`config.mk`:
```
export PLATFORM = asap7
export DESIGN_NAME = conv_out_pool
export DESIGN_NICKNAME = d
export VERILOG_FILES = /design/src/rtl/conv_out_pool.sv
export SDC_FILE = /design/constraint.sdc
export NUM_CORES = 1
export LEC_CHECK = 0
export ABC_CLOCK_PERIOD_IN_PS = 398
export BUFFER_PORTS_ARGS = -buffer_cell BUFx2_ASAP7_75t_R
export CAP_MARGIN = 20
export CORE_MARGIN = 3
export CORE_UTILIZATION = 35
export CORNER = BC
export DETAILED_ROUTE_END_ITERATION = 8
export PLACE_DENSITY = 0.56
export SKIP_CTS_REPAIR_TIMING = 1
export SYNTH_ARGS = -nofsm -noshare
export SYNTH_HDL_FRONTEND = slang
export SYNTH_SLANG_ARGS = --single-unit
```
`constraint.sdc`:
```
# times in ps, capacitances in fF
create_clock -name clk1 -period 398 [get_ports clk1]
set_clock_uncertainty 5 [all_clocks]
set_input_delay 19.9 -clock clk1 [delete_from_list [all_inputs] [get_ports clk1]]
set_output_delay 19.9 -clock clk1 [all_outputs]
set_load 0.5 [all_outputs]
```
`src/rtl/conv_out_pool.sv`:
```
// Post-conv output stage: drops incomplete-window edge samples, applies ReLU and
// shift requantisation with saturation, then 2x2 stride-2 max-pools the result.
module conv_out_pool #(
    parameter int DATA_WIDTH  = 16,
    parameter int OUT_WIDTH   = 8,
    parameter int KERNEL_SIZE = 3,
    parameter int IFM_W       = 10,
    parameter int IFM_H       = 10,
    parameter int SHIFT       = 0
) (
    input  logic                         clk1,
    input  logic                         rst,
    input  logic                         clr,
    input  logic                         in_valid,
    input  logic signed [DATA_WIDTH-1:0] data_in,
    output logic                         out_valid,
    output logic        [OUT_WIDTH-1:0]  out_data,
    output logic                         out_last,
    output logic                         sat
);

    localparam int OFM_W = IFM_W - KERNEL_SIZE + 1;
    localparam int OFM_H = IFM_H - KERNEL_SIZE + 1;
    localparam int PW    = OFM_W / 2;
    localparam int PH    = OFM_H / 2;
    localparam int CW    = (IFM_W > 1) ? $clog2(IFM_W) : 1;
    localparam int RW    = (IFM_H > 1) ? $clog2(IFM_H) : 1;
    localparam int IW    = (PW > 1) ? $clog2(PW) : 1;

    localparam logic [CW-1:0] COL_LAST = CW'(IFM_W - 1);
    localparam logic [RW-1:0] ROW_LAST = RW'(IFM_H - 1);
    localparam logic [CW-1:0] KM1_C    = CW'(KERNEL_SIZE - 1);
    localparam logic [RW-1:0] KM1_R    = RW'(KERNEL_SIZE - 1);
    localparam logic [CW-1:0] CC_LIM   = CW'(2 * PW);
    localparam logic [RW-1:0] CR_LIM   = RW'(2 * PH);
    localparam logic [CW-1:0] CC_END   = CW'(2 * PW - 1);
    localparam logic [RW-1:0] CR_END   = RW'(2 * PH - 1);

    localparam logic signed [DATA_WIDTH-1:0] SAT_MAX = DATA_WIDTH'((1 << OUT_WIDTH) - 1);

    // ReLU + arithmetic shift + clip; MSB of the result flags a clip.
    function automatic logic [OUT_WIDTH:0] requant(input logic signed [DATA_WIDTH-1:0] d);
        logic signed [DATA_WIDTH-1:0] s;
        s = d >>> SHIFT;
        if (d < 0)
            return '0;
        else if (s > SAT_MAX)
            return {1'b1, {OUT_WIDTH{1'b1}}};
        else
            return {1'b0, OUT_WIDTH'(s)};
    endfunction

    function automatic logic [OUT_WIDTH-1:0] umax(input logic [OUT_WIDTH-1:0] a,
                                                   input logic [OUT_WIDTH-1:0] b);
        return (a > b) ? a : b;
    endfunction

    logic [CW-1:0] col;
    logic [RW-1:0] row;

    // ---- stage p0: position tracking and keep decision (combinational) ----
    logic [CW-1:0]      cc_p0;
    logic [RW-1:0]      cr_p0;
    logic               keep_p0;
    logic               last_p0;
    logic [IW-1:0]      idx_p0;
    logic [OUT_WIDTH:0] rq_p0;

    assign cc_p0   = col - KM1_C;
    assign cr_p0   = row - KM1_R;
    assign keep_p0 = in_valid && (col >= KM1_C) && (row >= KM1_R)
                     && (cc_p0 < CC_LIM) && (cr_p0 < CR_LIM);
    assign last_p0 = (cc_p0 == CC_END) && (cr_p0 == CR_END);
    assign idx_p0  = IW'(cc_p0 >> 1);
    assign rq_p0   = requant(data_in);

    always_ff @(posedge clk1) begin
        if (rst || clr) begin
            col <= '0;
            row <= '0;
        end else if (in_valid) begin
            if (col == COL_LAST) begin
                col <= '0;
                row <= (row == ROW_LAST) ? '0 : row + 1'b1;
            end else begin
                col <= col + 1'b1;
            end
        end
    end

    // ---- stage p1: requantised sample register ----
    logic                 vld_p1;
    logic [OUT_WIDTH-1:0] q_p1;
    logic                 cc_odd_p1;
    logic                 cr_odd_p1;
    logic [IW-1:0]        idx_p1;
    logic                 last_p1;

    always_ff @(posedge clk1) begin
        if (rst || clr) begin
            vld_p1 <= 1'b0;
            sat    <= 1'b0;
        end else begin
            vld_p1 <= keep_p0;
            sat    <= keep_p0 && rq_p0[OUT_WIDTH];
        end
    end

    always_ff @(posedge clk1) begin
        if (keep_p0) begin
            q_p1      <= rq_p0[OUT_WIDTH-1:0];
            cc_odd_p1 <= cc_p0[0];
            cr_odd_p1 <= cr_p0[0];
            idx_p1    <= idx_p0;
            last_p1   <= last_p0;
        end
    end

    // ---- stage p2: horizontal max, half-row buffer, vertical max ----
    logic [OUT_WIDTH-1:0] hreg;
    logic [OUT_WIDTH-1:0] pool_buf [PW];
    logic [OUT_WIDTH-1:0] h_p1;
    logic                 live_p1;
    logic                 emit_p1;

    assign live_p1 = vld_p1 && !rst && !clr;
    assign h_p1    = umax(hreg, q_p1);
    assign emit_p1 = live_p1 && cc_odd_p1 && cr_odd_p1;

    always_ff @(posedge clk1) begin
        if (rst) begin
            out_valid <= 1'b0;
            out_last  <= 1'b0;
            out_data  <= '0;
        end else begin
            out_valid <= emit_p1;
            out_last  <= emit_p1 && last_p1;
            if (emit_p1)
                out_data <= umax(pool_buf[idx_p1], h_p1);
        end
    end

    always_ff @(posedge clk1) begin
        if (live_p1) begin
            if (!cc_odd_p1)
                hreg <= q_p1;
            else if (!cr_odd_p1)
                pool_buf[idx_p1] <= h_p1;
        end
    end

endmodule

```
* Yosys cells after proc, flatten, opt, wreduce, memory -nomap -nowiden *
Memories as Yosys holds them, arrays and structs flattened. A register that Yosys moved wholly into a read port is not among the register bits.
Cells that the tools add are included.

word-level totals
  bits in writable memories = 32
  word-level logic and storage cells = 58
  memories = 1
  register bits after elaboration = 41

memories
  memory    depth  width  rd ports  clocked after memory_dff  wr ports  RTL line  RTL
  pool_buf  4      8      1         1                         1         121       logic [OUT_WIDTH-1:0] pool_buf [PW];

operators by class
  eq/ne operators = 4
  bitwise operators = 1
  magnitude comparators = 8
  reductions and logical operators = 16
  add/subtract/negate cells = 4
  muxes and demuxes = 11

operator list
  operator               number
  $mux W9                2
  $gt A16 B9 Y1 const B  1
  $gt A8 B8 Y1           2
  $lt A16 B1 Y1 const B  1
  $mux W8                2
  $logic_and A1 B1 Y1    11
  $add A4 B1 Y4 const B  2
  $eq A4 B3 Y1 const B   2
  $eq A4 B4 Y1 const B   2
  $ge A4 B2 Y1 const B   2
  $lt A4 B4 Y1 const B   2
  $mux W4                2
  $sub A4 B2 Y4 const B  2
  $mux W1                4
  $reduce_and A2 Y1      2
  $logic_not A1 Y1       2
  $mux W2                1
  $logic_or A1 B1 Y1     1
  $not A1 Y1             1

* Logic depth before layout (Yosys ltp) *
Gate-level depths: netlist of run 1.

  depth in word-level cells = 6
  depth in mapped cells = 14
  depth with buffers taken out = 10

* Worst setup path after synthesis of run 1 *
OpenSTA, ideal clock, no wires.

  path type = reg2reg
  from = register hreg[7]
  to = register out_data[0]
  path buffers = 3
  path slack = 72.4 ps
  cell stages (with the launch flop) = 14
  required time = 380.9 ps
  arrival time = 308.5 ps
  cell sequence = DFFHQNx1 -> XOR2x2 -> OR4x1 -> OR3x1 -> AO21x1 -> BUFx6f -> NAND2x2 -> OA21x2 -> BUFx4f -> XNOR2x2 -> OR4x1 -> AO32x1 -> BUFx6f -> AOI221x1

on the way
  cells in the longest elaborated chain, start to end = 4

ends and longest elaborated chain
  what                    RTL line  RTL
  start, declared         120       logic [OUT_WIDTH-1:0] hreg;
  start signal, assigned  146       hreg <= q_p1;
  $gt A8 B8 Y1            55        return (a > b) ? a : b;
  $mux W8 (*)             55
  $gt A8 B8 Y1            55
  $mux W8 (*)             55
  end signal, assigned    139       out_data <= umax(pool_buf[idx_p1], h_p1);
  end, declared           17        output logic [OUT_WIDTH-1:0] out_data,

Mark *: on every way between the ends. The rest lies on a longest branch, timed or not.
A chain may end at the register's enable or synchronous reset.

* Worst setup path in the final report of run 1 *
  from = register hreg[4]
  to = register out_data[5]

Same word-level chain as after synthesis.

==> impl_metrics.py, run 1 <==
metrics = {
    "synthesis": {
        "synth.avg_cell_area_um2": 0.123,
        "syn_area_um2": 62.2,
        "synth_area_leaders": "DFFHQNx1 (35%), OA21x2 (9.5%), NAND2x1 (8.4%)",
        "netlist_instances": 508,
        "synth.most_common_cell": "DFFHQNx1",
        "yosysUniqueCellTypes": 35,
        "syn_nets": 528,
        "dominantRegCellSynth": "DFFHQNx1",
        "synth.top_cells.by_count": "DFFHQNx1 (75), INVx1 (64), NAND2x1 (60)",
        "yosys_register_bits": 75,
        "yosysSeqAreaShare_pct": 35.1,
        "synth.top_cell.area_share_pct": 35.1,
        "synth-async-reset-ratio_pct": 0,
        "synth-warning-count": 1,
        "synth_top_area_cell": "DFFHQNx1",
    },
    "power": {
        "comb_power_share_pct": 16.5,
        "ir_worst_vdd_mv": 1.73,
        "sequentialPowerShare_pct": 50.8,
        "p_int_uw": 426,
        "power_density_nw_per_um2": 8610,
        "p_leak_uw": 0.0442,
        "switchingPower_uw": 155,
        "swShare_pct": 26.6,
        "clockPowerShare_pct": 32.7,
    },
    "floorplanning": {
        "core_area_um2": 172,
        "die_w_um": 19.3,
        "start_util_pct": 36.2,
        "die-area_um2": 374,
        "row_count": 48,
        "io_pins": 31,
        "die_h_um": 19.3,
    },
    "setup_path": {
        "critPathKind": "reg2reg",
        "critPathMaxFanout": 10,
        "critical-path-max-stage-delay_ps": 58,
        "worstPathCellList": "XOR2x1, OR4x1, OR3x1, AO21x1, NAND2x2, OA21x2, XNOR2x2, OR4x1, AO32x1, AOI221x1",
        "cp_top_family": "compound AO/OA/AOI/OAI gates",
        "worst_r2r_path_depth": 10,
        "cp_num_cells": 10,
        "timing.rr.start": "hreg[4]",
        "cpMaxStageDelayCell": "DFFHQNx1",
        "crit_path_start_kind": "flip-flop",
        "critPathMostFrequentCell": "OR4x1",
        "reg2reg_to": "out_data[5]",
        "crit_buf_inv": 0,
        "end_kind": "flip-flop",
        "arrival_ps": 389,
        "reg2reg_slack_ps": 38,
        "worstPathRequired_ps": 428,
    },
    "drt": {
        "drt-total-wl_mm": 1.26,
        "drc": 0,
        "wl_m4_um": 109,
        "drtIter0Drc": 86,
        "wl_per_cell_um": 1.99,
        "first_pass_iters": 4,
        "wl_m2_um": 530,
        "ant_nets": 0,
        "viasPerCell": 6.84,
        "dr_wl_m3_um": 586,
        "route.vias.total": 4337,
    },
    "sta": {
        "rsz0062_at_grt": "no",
        "max_slew.worst_pin.slew_ps": 130,
        "tns_ps": 0,
        "fin_hold_ws_ps": 5.50,
        "relSlewSlack_pct": 59.4,
        "fmax_mhz": 2780,
        "finalCritPeriodShare_pct": 90.4,
        "finalSetupViolCount": 0,
        "drv_slew": 0,
        "hold_viol_final": 0,
        "finalCriticalPeriod_ps": 360,
    },
    "clocking": {
        "cts_max_level": 3,
        "cts_buffer_depth": 2,
        "clk_pin_slew_ps": 18,
        "cts_buffers": 9,
        "clk-insertion-delay-late_ps": 47,
        "cts_sinks": 75,
        "cts_tree": "done",
        "cts_root_buf": "BUFx4",
    },
    "layout": {
        "layout.nets": 554,
        "drive_above_1_share_pct": 32.5,
        "diodes": 0,
        "area_growth_pct": 8.39,
    },
    "hold_path": {
        "hold_path_depth": 3,
        "hold_path_class": "in2reg",
        "min_to": "out_data[2]",
        "worstHoldStart": "rst",
    },
    "global_route": {
        "grt.total_usage_pct": 4.16,
        "gr-total-overflow": 0,
        "grt_max_degree": 23,
        "grt_pass1_wl_mm": 2.00,
        "grt_pass1_vias": 3950,
    },
    "place": {
        "place.gp.congestion": 0.558,
        "portBuffers": 30,
        "hpwl_um": 961,
    },
    "flow_run": {
        "maxCapViolations": 0,
    },
    "run_status": {
        "status": "finished clean",
    },
}
==> flip-flops by register name, summed over array words and instances, names as in the netlist, 2 cells and up, named ones only <==
signal    cells
out_data      8
idx_p1        2
pool_buf     32
q_p1          8
row           4
hreg          8
col           4
==> cells in the final DEF (no fill, tap or decap), types with 2 or more instances in the layout <==
cell type  netlist  routed
DFFHQNx1        75      75
INVx1           64      64
NAND2x1         60      60
OA21x2          58      58
AO21x1          45      45
BUFx2           22      42
NOR2x1          33      33
AND3x1          17      17
AND2x2          16      16
OR3x1           15      15
OA211x2         15      15
XNOR2x2         12      12
AO221x1         12      12
BUFx4            0       9
OR4x1            7       7
OR2x2            7       7
AOI221x1         7       7
OAI21x1          6       6
AOI21x1          5       5
XOR2x2           4       4
AND4x1           4       4
OR5x1            3       3
BUFx3            1       3
OA22x2           2       2
MAJx2            2       2
AO32x1           2       2
NOR3x1           2       2
BUFx4f           2       2
==> worst min-delay path, stage by stage <==
cell      delay (ps)
BUFx2             19
AO221x1           19
AOI221x1           8
==> per-layer routing <==
| metal | share of wire, % | GRT usage (%) |
|---|---|---|
| M2 | 42 | 9.13 |
| M3 | 47 | 7.87 |
| M4 | 8.7 | 2.26 |
| M5 | 2.5 | 0.991 |
| M6 | 0.079 | 0 |
| M7 | 0 | 0 |
==> worst max path at each step <==
stage	to	from	slack, ps
final	out_data[5]	hreg[4]	38
after global routing	out_data[5]	hreg[4]	29
after CTS	out_data[5]	hreg[4]	41
after global placement	out_data[2]	hreg[4]	52
after detailed placement	out_data[5]	hreg[4]	47
after floorplan	out_data[0]	hreg[7]	72
==> power groups by stage <==
stage	registers, uW	clock network [uW]	logic, uW
floorplan	303	0	85.6
global placement	306	0	93.1
detailed placement	306	0	93.6
CTS	295	193	94.0
global route	295	202	100
finish	295	190	96.1
==> kinds of logic (layout without fill, tap and decap cells) <==
group,count (synthesis),count (layout),share of synthesized area (%)
fa+ha+maj,2,2,0.422
simple gates,167,167,24.4
buf+inv,92,122,8.29
flops,75,75,35.1
xor+xnor,17,17,4.40
compound gates,155,155,27.4
==> per-stage QoR <==
| stage | setup slack (ps) | util, % | cells | area (um^2) | power [uW] |
|---|---|---|---|---|---|
| 2_1_floorplan | 72.4 | - | 508 | 62.2 | 388 |
| 3_3_place_gp | 52.2 | 37.8 | 609 | 65.1 | 399 |
| 3_5_place_dp | 47.0 | 37.8 | 609 | 65.1 | 399 |
| 4_1_cts | 40.6 | 38.8 | 624 | 66.7 | 582 |
| 5_1_grt | 28.9 | 39.2 | 634 | 67.5 | 597 |
| 6_report | 38.4 | 39.2 | 634 | 67.5 | 581 |
==> cell type report <==
type                       count  area, um^2
tap                           96        2.80
fill                         862         105
inverter                      64        2.80
timing repair buffer          43        3.18
sequential                    75        21.9
multi-input combinational    341        35.2
clock inverter                 1      0.0729
clock buffer                  14        1.53
Power figures use the tool's default switching activity.
==> inputs of run 2 (changes only) <==
- CAP_MARGIN: 20 -> 30
- CORE_MARGIN: 3 -> 2.5
- CTS_BUF_LIST: not set -> BUFx4_ASAP7_75t_R BUFx8_ASAP7_75t_R
==> run 2 against run 1 <==
Critical path depth stayed put. Global-route usage is 0.27 points higher. Sequential power hardly changed.
==> impl_metrics.py, run 2 (synthesized netlist as in run 1, its figures left out) <==
metrics = {
    "setup_path": {
        "crit_path_start_kind": "flip-flop",
        "end_kind": "flip-flop",
        "worst_r2r_path_depth": 10,
        "critPathMaxFanout": 10,
        "cpMaxStageDelayCell": "DFFHQNx1",
        "critPathMostFrequentCell": "OR4x1",
        "cp_top_family": "compound AO/OA/AOI/OAI gates",
        "crit_buf_inv": 0,
        "critical-path-max-stage-delay_ps": 57,
        "worstPathRequired_ps": 428,
        "worstPathCellList": "XOR2x1, OR4x1, OR3x1, AO21x1, NAND2x2, OA21x2, XNOR2x2, OR4x1, AO32x1, AOI221x1",
        "critPathKind": "reg2reg",
        "timing.rr.start": "hreg[4]",
        "arrival_ps": 388,
        "reg2reg_slack_ps": 40,
        "reg2reg_to": "out_data[3]",
    },
    "sta": {
        "drv_slew": 0,
        "finalCriticalPeriod_ps": 358,
        "rsz0062_at_grt": "no",
        "relSlewSlack_pct": 58.3,
        "fmax_mhz": 2790,
        "finalSetupViolCount": 0,
        "tns_ps": 0,
        "finalCritPeriodShare_pct": 90.0,
        "fin_hold_ws_ps": 4.92,
        "max_slew.worst_pin.slew_ps": 133,
        "hold_viol_final": 0,
    },
    "layout": {
        "layout.nets": 554,
        "area_growth_pct": 8.60,
        "drive_above_1_share_pct": 32.5,
        "layout_commonest_cell": "DFFHQNx1",
        "max_flop_register": "pool_buf",
        "largest_register_ff_count": 32,
        "layout_common_cells": "DFFHQNx1 (75), INVx1 (64), NAND2x1 (60), OA21x2 (58), AO21x1 (45)",
        "diodes": 0,
    },
    "hold_path": {
        "min_to": "out_data[2]",
        "hold_path_class": "in2reg",
        "worstHoldStart": "rst",
        "hold_path_depth": 3,
    },
    "clocking": {
        "cts_buffers": 9,
        "cts_root_buf": "BUFx4",
        "cts_tree": "done",
        "clk-insertion-delay-late_ps": 47,
        "clk_pin_slew_ps": 17,
        "cts_buffer_depth": 2,
        "cts_max_level": 3,
        "cts_sinks": 75,
    },
    "drt": {
        "drc": 0,
        "viasPerCell": 6.78,
        "route.vias.total": 4296,
        "first_pass_iters": 4,
        "drt-total-wl_mm": 1.24,
        "drtIter0Drc": 166,
        "ant_nets": 0,
        "wl_per_cell_um": 1.95,
    },
    "floorplanning": {
        "start_util_pct": 36.2,
        "io_pins": 31,
        "die-area_um2": 336,
        "row_count": 48,
        "die_h_um": 18.3,
        "die_w_um": 18.3,
        "core_area_um2": 172,
    },
    "place": {
        "hpwl_um": 925,
        "portBuffers": 30,
        "place.gp.congestion": 0.545,
    },
    "global_route": {
        "grt_max_degree": 23,
        "grt_pass1_vias": 3964,
        "gr-total-overflow": 0,
        "grt.total_usage_pct": 4.43,
        "grt_pass1_wl_mm": 1.96,
    },
    "flow_run": {
        "maxCapViolations": 0,
    },
    "power": {
        "power_density_nw_per_um2": 8720,
        "ir_worst_vdd_mv": 1.91,
        "p_leak_uw": 0.0443,
    },
    "run_status": {
        "status": "finished clean",
    },
}
==> run 2: cell count changes in the layout (fill, tap and decap cells not counted) <==
cell | before | now
BUFx2 | 42 | 40
INVx3 | 1 | 0
INVx4 | 0 | 1
BUFx12 | 1 | 0
BUFx8 | 0 | 3
BUFx4 | 9 | 11
BUFx4f | 2 | 0
==> run 2: per-layer routing <==
layer,wire length [um],share of wire [%],global-route usage [%]
M7,0,0,0
M5,38,3.1,1.26
M6,0,0,0
M2,519,42,9.92
M4,104,8.4,2.02
M3,575,46,8.36
==> run 2: worst register-to-register path, delay by kind of cell, from the launching register on <==
kind | cells | stage delay [ps]
xor gates and xnor gates | 2 | 54
DFF | 1 | 57
AOI/OAI and AO/OA | 4 | 122
and+or+nand+nor | 4 | 108
==> run 2: how the worst max path moves through the flow <==
stage / start / endpoint / slack [ps] / cells after the start
floorplan: hreg[7] / out_data[0] / 72 / 13
global placement: hreg[4] / out_data[6] / 52 / 10
detailed placement: hreg[4] / out_data[3] / 47 / 10
CTS: hreg[4] / out_data[3] / 41 / 10
global route: hreg[4] / out_data[0] / 29 / 10
finish: hreg[4] / out_data[3] / 40 / 10
==> run 2: power breakdown <==
| part | leakage, uW | internal, uW | switching, uW |
|---|---|---|---|
| registers | 0.0108 | 287 | 7.85 |
| logic | 0.0321 | 48.5 | 47.2 |
| clock network | 0.00136 | 101 | 97.3 |
| total | 0.0443 | 437 | 152 |
==> run 2: area by class of cell <==
cell class / instances / area (um^2)
Timing Repair Buffer: 43 / 3.18
Multi-Input combinational cell: 341 / 35.2
Clock buffer: 14 / 1.65
Fill cell: 834 / 105
Tap cell: 96 / 2.80
Clock inverter: 1 / 0.0875
Inverter: 64 / 2.80
Sequential cell: 75 / 21.9
==> run 2: metrics by stage <==
| stage | utilization, % | cells | area [um^2] | setup slack (ps) | total power [uW] |
|---|---|---|---|---|---|
| 5_1_grt | 39.3 | 634 | 67.6 | 29.1 | 606 |
| 4_1_cts | 38.8 | 624 | 66.9 | 41.0 | 591 |
| 3_5_place_dp | 37.8 | 609 | 65.1 | 46.9 | 399 |
| 2_1_floorplan | - | 508 | 62.2 | 72.4 | 388 |
| 3_3_place_gp | 37.8 | 609 | 65.1 | 52.3 | 399 |
| 6_report | 39.3 | 634 | 67.6 | 39.9 | 589 |
==> inputs of run 3 (changes only) <==
- ABC_CLOCK_PERIOD_IN_PS: 398 -> 351
- clock period: 398 -> 351 ps (I/O delays scaled with it)
==> run 3 against run 2 <==
Maximum frequency rose by 6.3%. Design area grew 1.8%. Flip-flop and latch count is the same. Worst setup slack worse by 26 ps. Wire length up 0.24%. Total power rose by 11%. Critical path depth increased by 1. Highest routed layer unchanged.
==> impl_metrics.py, run 3 (synthesized netlist as in run 1, its figures left out) <==
metrics = {
    "global_route": {
        "grt_pass1_vias": 3969,
        "grt.total_usage_pct": 4.44,
        "grt_use_m3_pct": 8.38,
        "grt_use_m4_pct": 2.30,
        "grt_pass1_wl_mm": 1.95,
        "gr-total-overflow": 0,
        "grt_max_degree": 23,
        "grt_busiest_layer": "M2",
        "grt_use_m2_pct": 9.95,
    },
    "drt": {
        "drt-total-wl_mm": 1.24,
        "ant_nets": 0,
        "wl_per_cell_um": 1.91,
        "route.vias.total": 4419,
        "drtIter0Drc": 158,
        "first_pass_iters": 4,
        "viasPerCell": 6.79,
        "drc": 0,
    },
    "power": {
        "p_leak_uw": 0.0453,
        "p_int_uw": 468,
        "comb_power_share_pct": 17.8,
        "total_power_uw": 655,
        "clockPowerShare_pct": 31.7,
        "ir_worst_vdd_mv": 2.84,
        "sequentialPowerShare_pct": 50.5,
        "switchingPower_uw": 187,
        "power_density_nw_per_um2": 9520,
        "swShare_pct": 28.6,
    },
    "layout": {
        "n_fill_cell": 837,
        "diodes": 0,
        "layout.nets": 570,
        "max_flop_register": "pool_buf",
        "layout_commonest_cell": "DFFHQNx1",
        "largest_register_ff_count": 32,
        "drive_above_1_share_pct": 34.8,
        "area_growth_pct": 10.6,
        "layout_common_cells": "DFFHQNx1 (75), INVx1 (64), NAND2x1 (60), OA21x2 (58)",
    },
    "floorplanning": {
        "core_area_um2": 172,
        "die_h_um": 18.3,
        "die_w_um": 18.3,
        "die-area_um2": 336,
        "row_count": 48,
        "io_pins": 31,
        "start_util_pct": 36.2,
    },
    "sta": {
        "hold_viol_final": 0,
        "finalSetupViolCount": 0,
        "fin_hold_ws_ps": 3.93,
        "max_slew.worst_pin.slew_ps": 131,
        "rsz0062_at_grt": "no",
        "drv_slew": 0,
        "fmax_mhz": 2970,
        "finalCritPeriodShare_pct": 95.9,
        "tns_ps": 0,
        "relSlewSlack_pct": 59.0,
        "finalCriticalPeriod_ps": 337,
    },
    "clocking": {
        "cts_tree": "done",
        "cts_max_level": 3,
        "cts_sinks": 75,
        "cts_buffers": 9,
        "clk-insertion-delay-late_ps": 49,
        "cts_root_buf": "BUFx4",
        "clk_pin_slew_ps": 18,
        "cts_buffer_depth": 2,
    },
    "setup_path": {
        "end_kind": "flip-flop",
        "crit_path_start_kind": "flip-flop",
        "critPathMaxFanout": 12,
        "arrival_ps": 367,
        "critPathKind": "reg2reg",
        "critical-path-max-stage-delay_ps": 45,
        "cpMaxStageDelayCell": "DFFHQNx1",
        "worstPathCellList": "BUFx3, INVx1, OR3x1, AO221x1, AND2x2, NAND2x2, OA21x2, XNOR2x2, OR4x1, AO32x2, AOI221x1",
        "worstPathRequired_ps": 382,
    },
    "place": {
        "hpwl_um": 934,
        "portBuffers": 30,
        "place.gp.congestion": 0.539,
    },
    "run_status": {
        "status": "finished clean",
    },
    "hold_path": {
        "hold_path_class": "in2reg",
    },
    "flow_run": {
        "maxCapViolations": 0,
    },
}
## run 3: changes by cell type in the layout (fill, tap and decap cells not counted)
cell    previous run  this run
BUFx3              3        13
BUFx2             40        45
BUFx4             11         9
BUFx8              3         1
INVx2              0         2
AO32x1             2         1
AO32x2             0         1
BUFx6f             0         1
INVx3              0         1
INVx4              1         2
INVx6              0         1
## run 3: path summary, 6_finish.rpt
path              slack [ps]  depth (start not counted)  startpoint     endpoint
setup / recovery          14                         11     q_p1[4]  out_data[4]
hold / removal             4                          4  data_in[7]      q_p1[7]
setup reg to reg          14                         11     q_p1[4]  out_data[4]
hold reg to reg           38                          1     last_p1     out_last
## run 3: worst max-delay path, delay by kind of cell, from the launching register on
family	cells	cell delay [ps]
XOR/XNOR	1	29
AND/OR/NAND/NOR	4	99
buffers and inverters	2	31
AO/OA/AOI/OAI	4	112
flip-flops	1	45
## run 3: final cells by class
type	instances	area, um^2	area share, %
flip-flops and latches	75	21.9	31.8
inverters	64	2.80	4.07
multi-input cells	341	35.2	51.2
clock inverters	6	0.481	0.699
repair buffers	59	4.56	6.63
well taps	96	2.80	4.07
clock buffers	10	1.09	1.59
## run 3: power by group through the flow
stage / combinational [uW] / clock (uW) / sequential (uW)
after floorplan: 97.1 / 0 / 343
after global placement: 112 / 0 / 343
after detailed placement: 113 / 0 / 343
after CTS: 113 / 213 / 331
after global routing: 122 / 222 / 331
final: 117 / 207 / 331
## run 3: stage by stage
stage	util (%)	std cells	setup WS [ps]	instance area (um^2)
2_1_floorplan	-	508	25.4	62.2
3_3_place_gp	38.4	620	20.6	66.1
3_5_place_dp	38.4	620	16.0	66.1
4_1_cts	39.3	636	10.7	67.7
5_1_grt	40.0	651	4.14	68.8
6_report	40.0	651	14.3	68.8
## run 3: routing by layer
layer | vias to the layer above | part of all wire, % | wire [um]
M5 | 0 | 1.9 | 24
M6 | 0 | 0 | 0
M2 | 2412 | 43 | 528
M4 | 20 | 9.1 | 113
M7 | - | 0 | 0
M1 | 1805 | - | -
M3 | 182 | 46 | 574
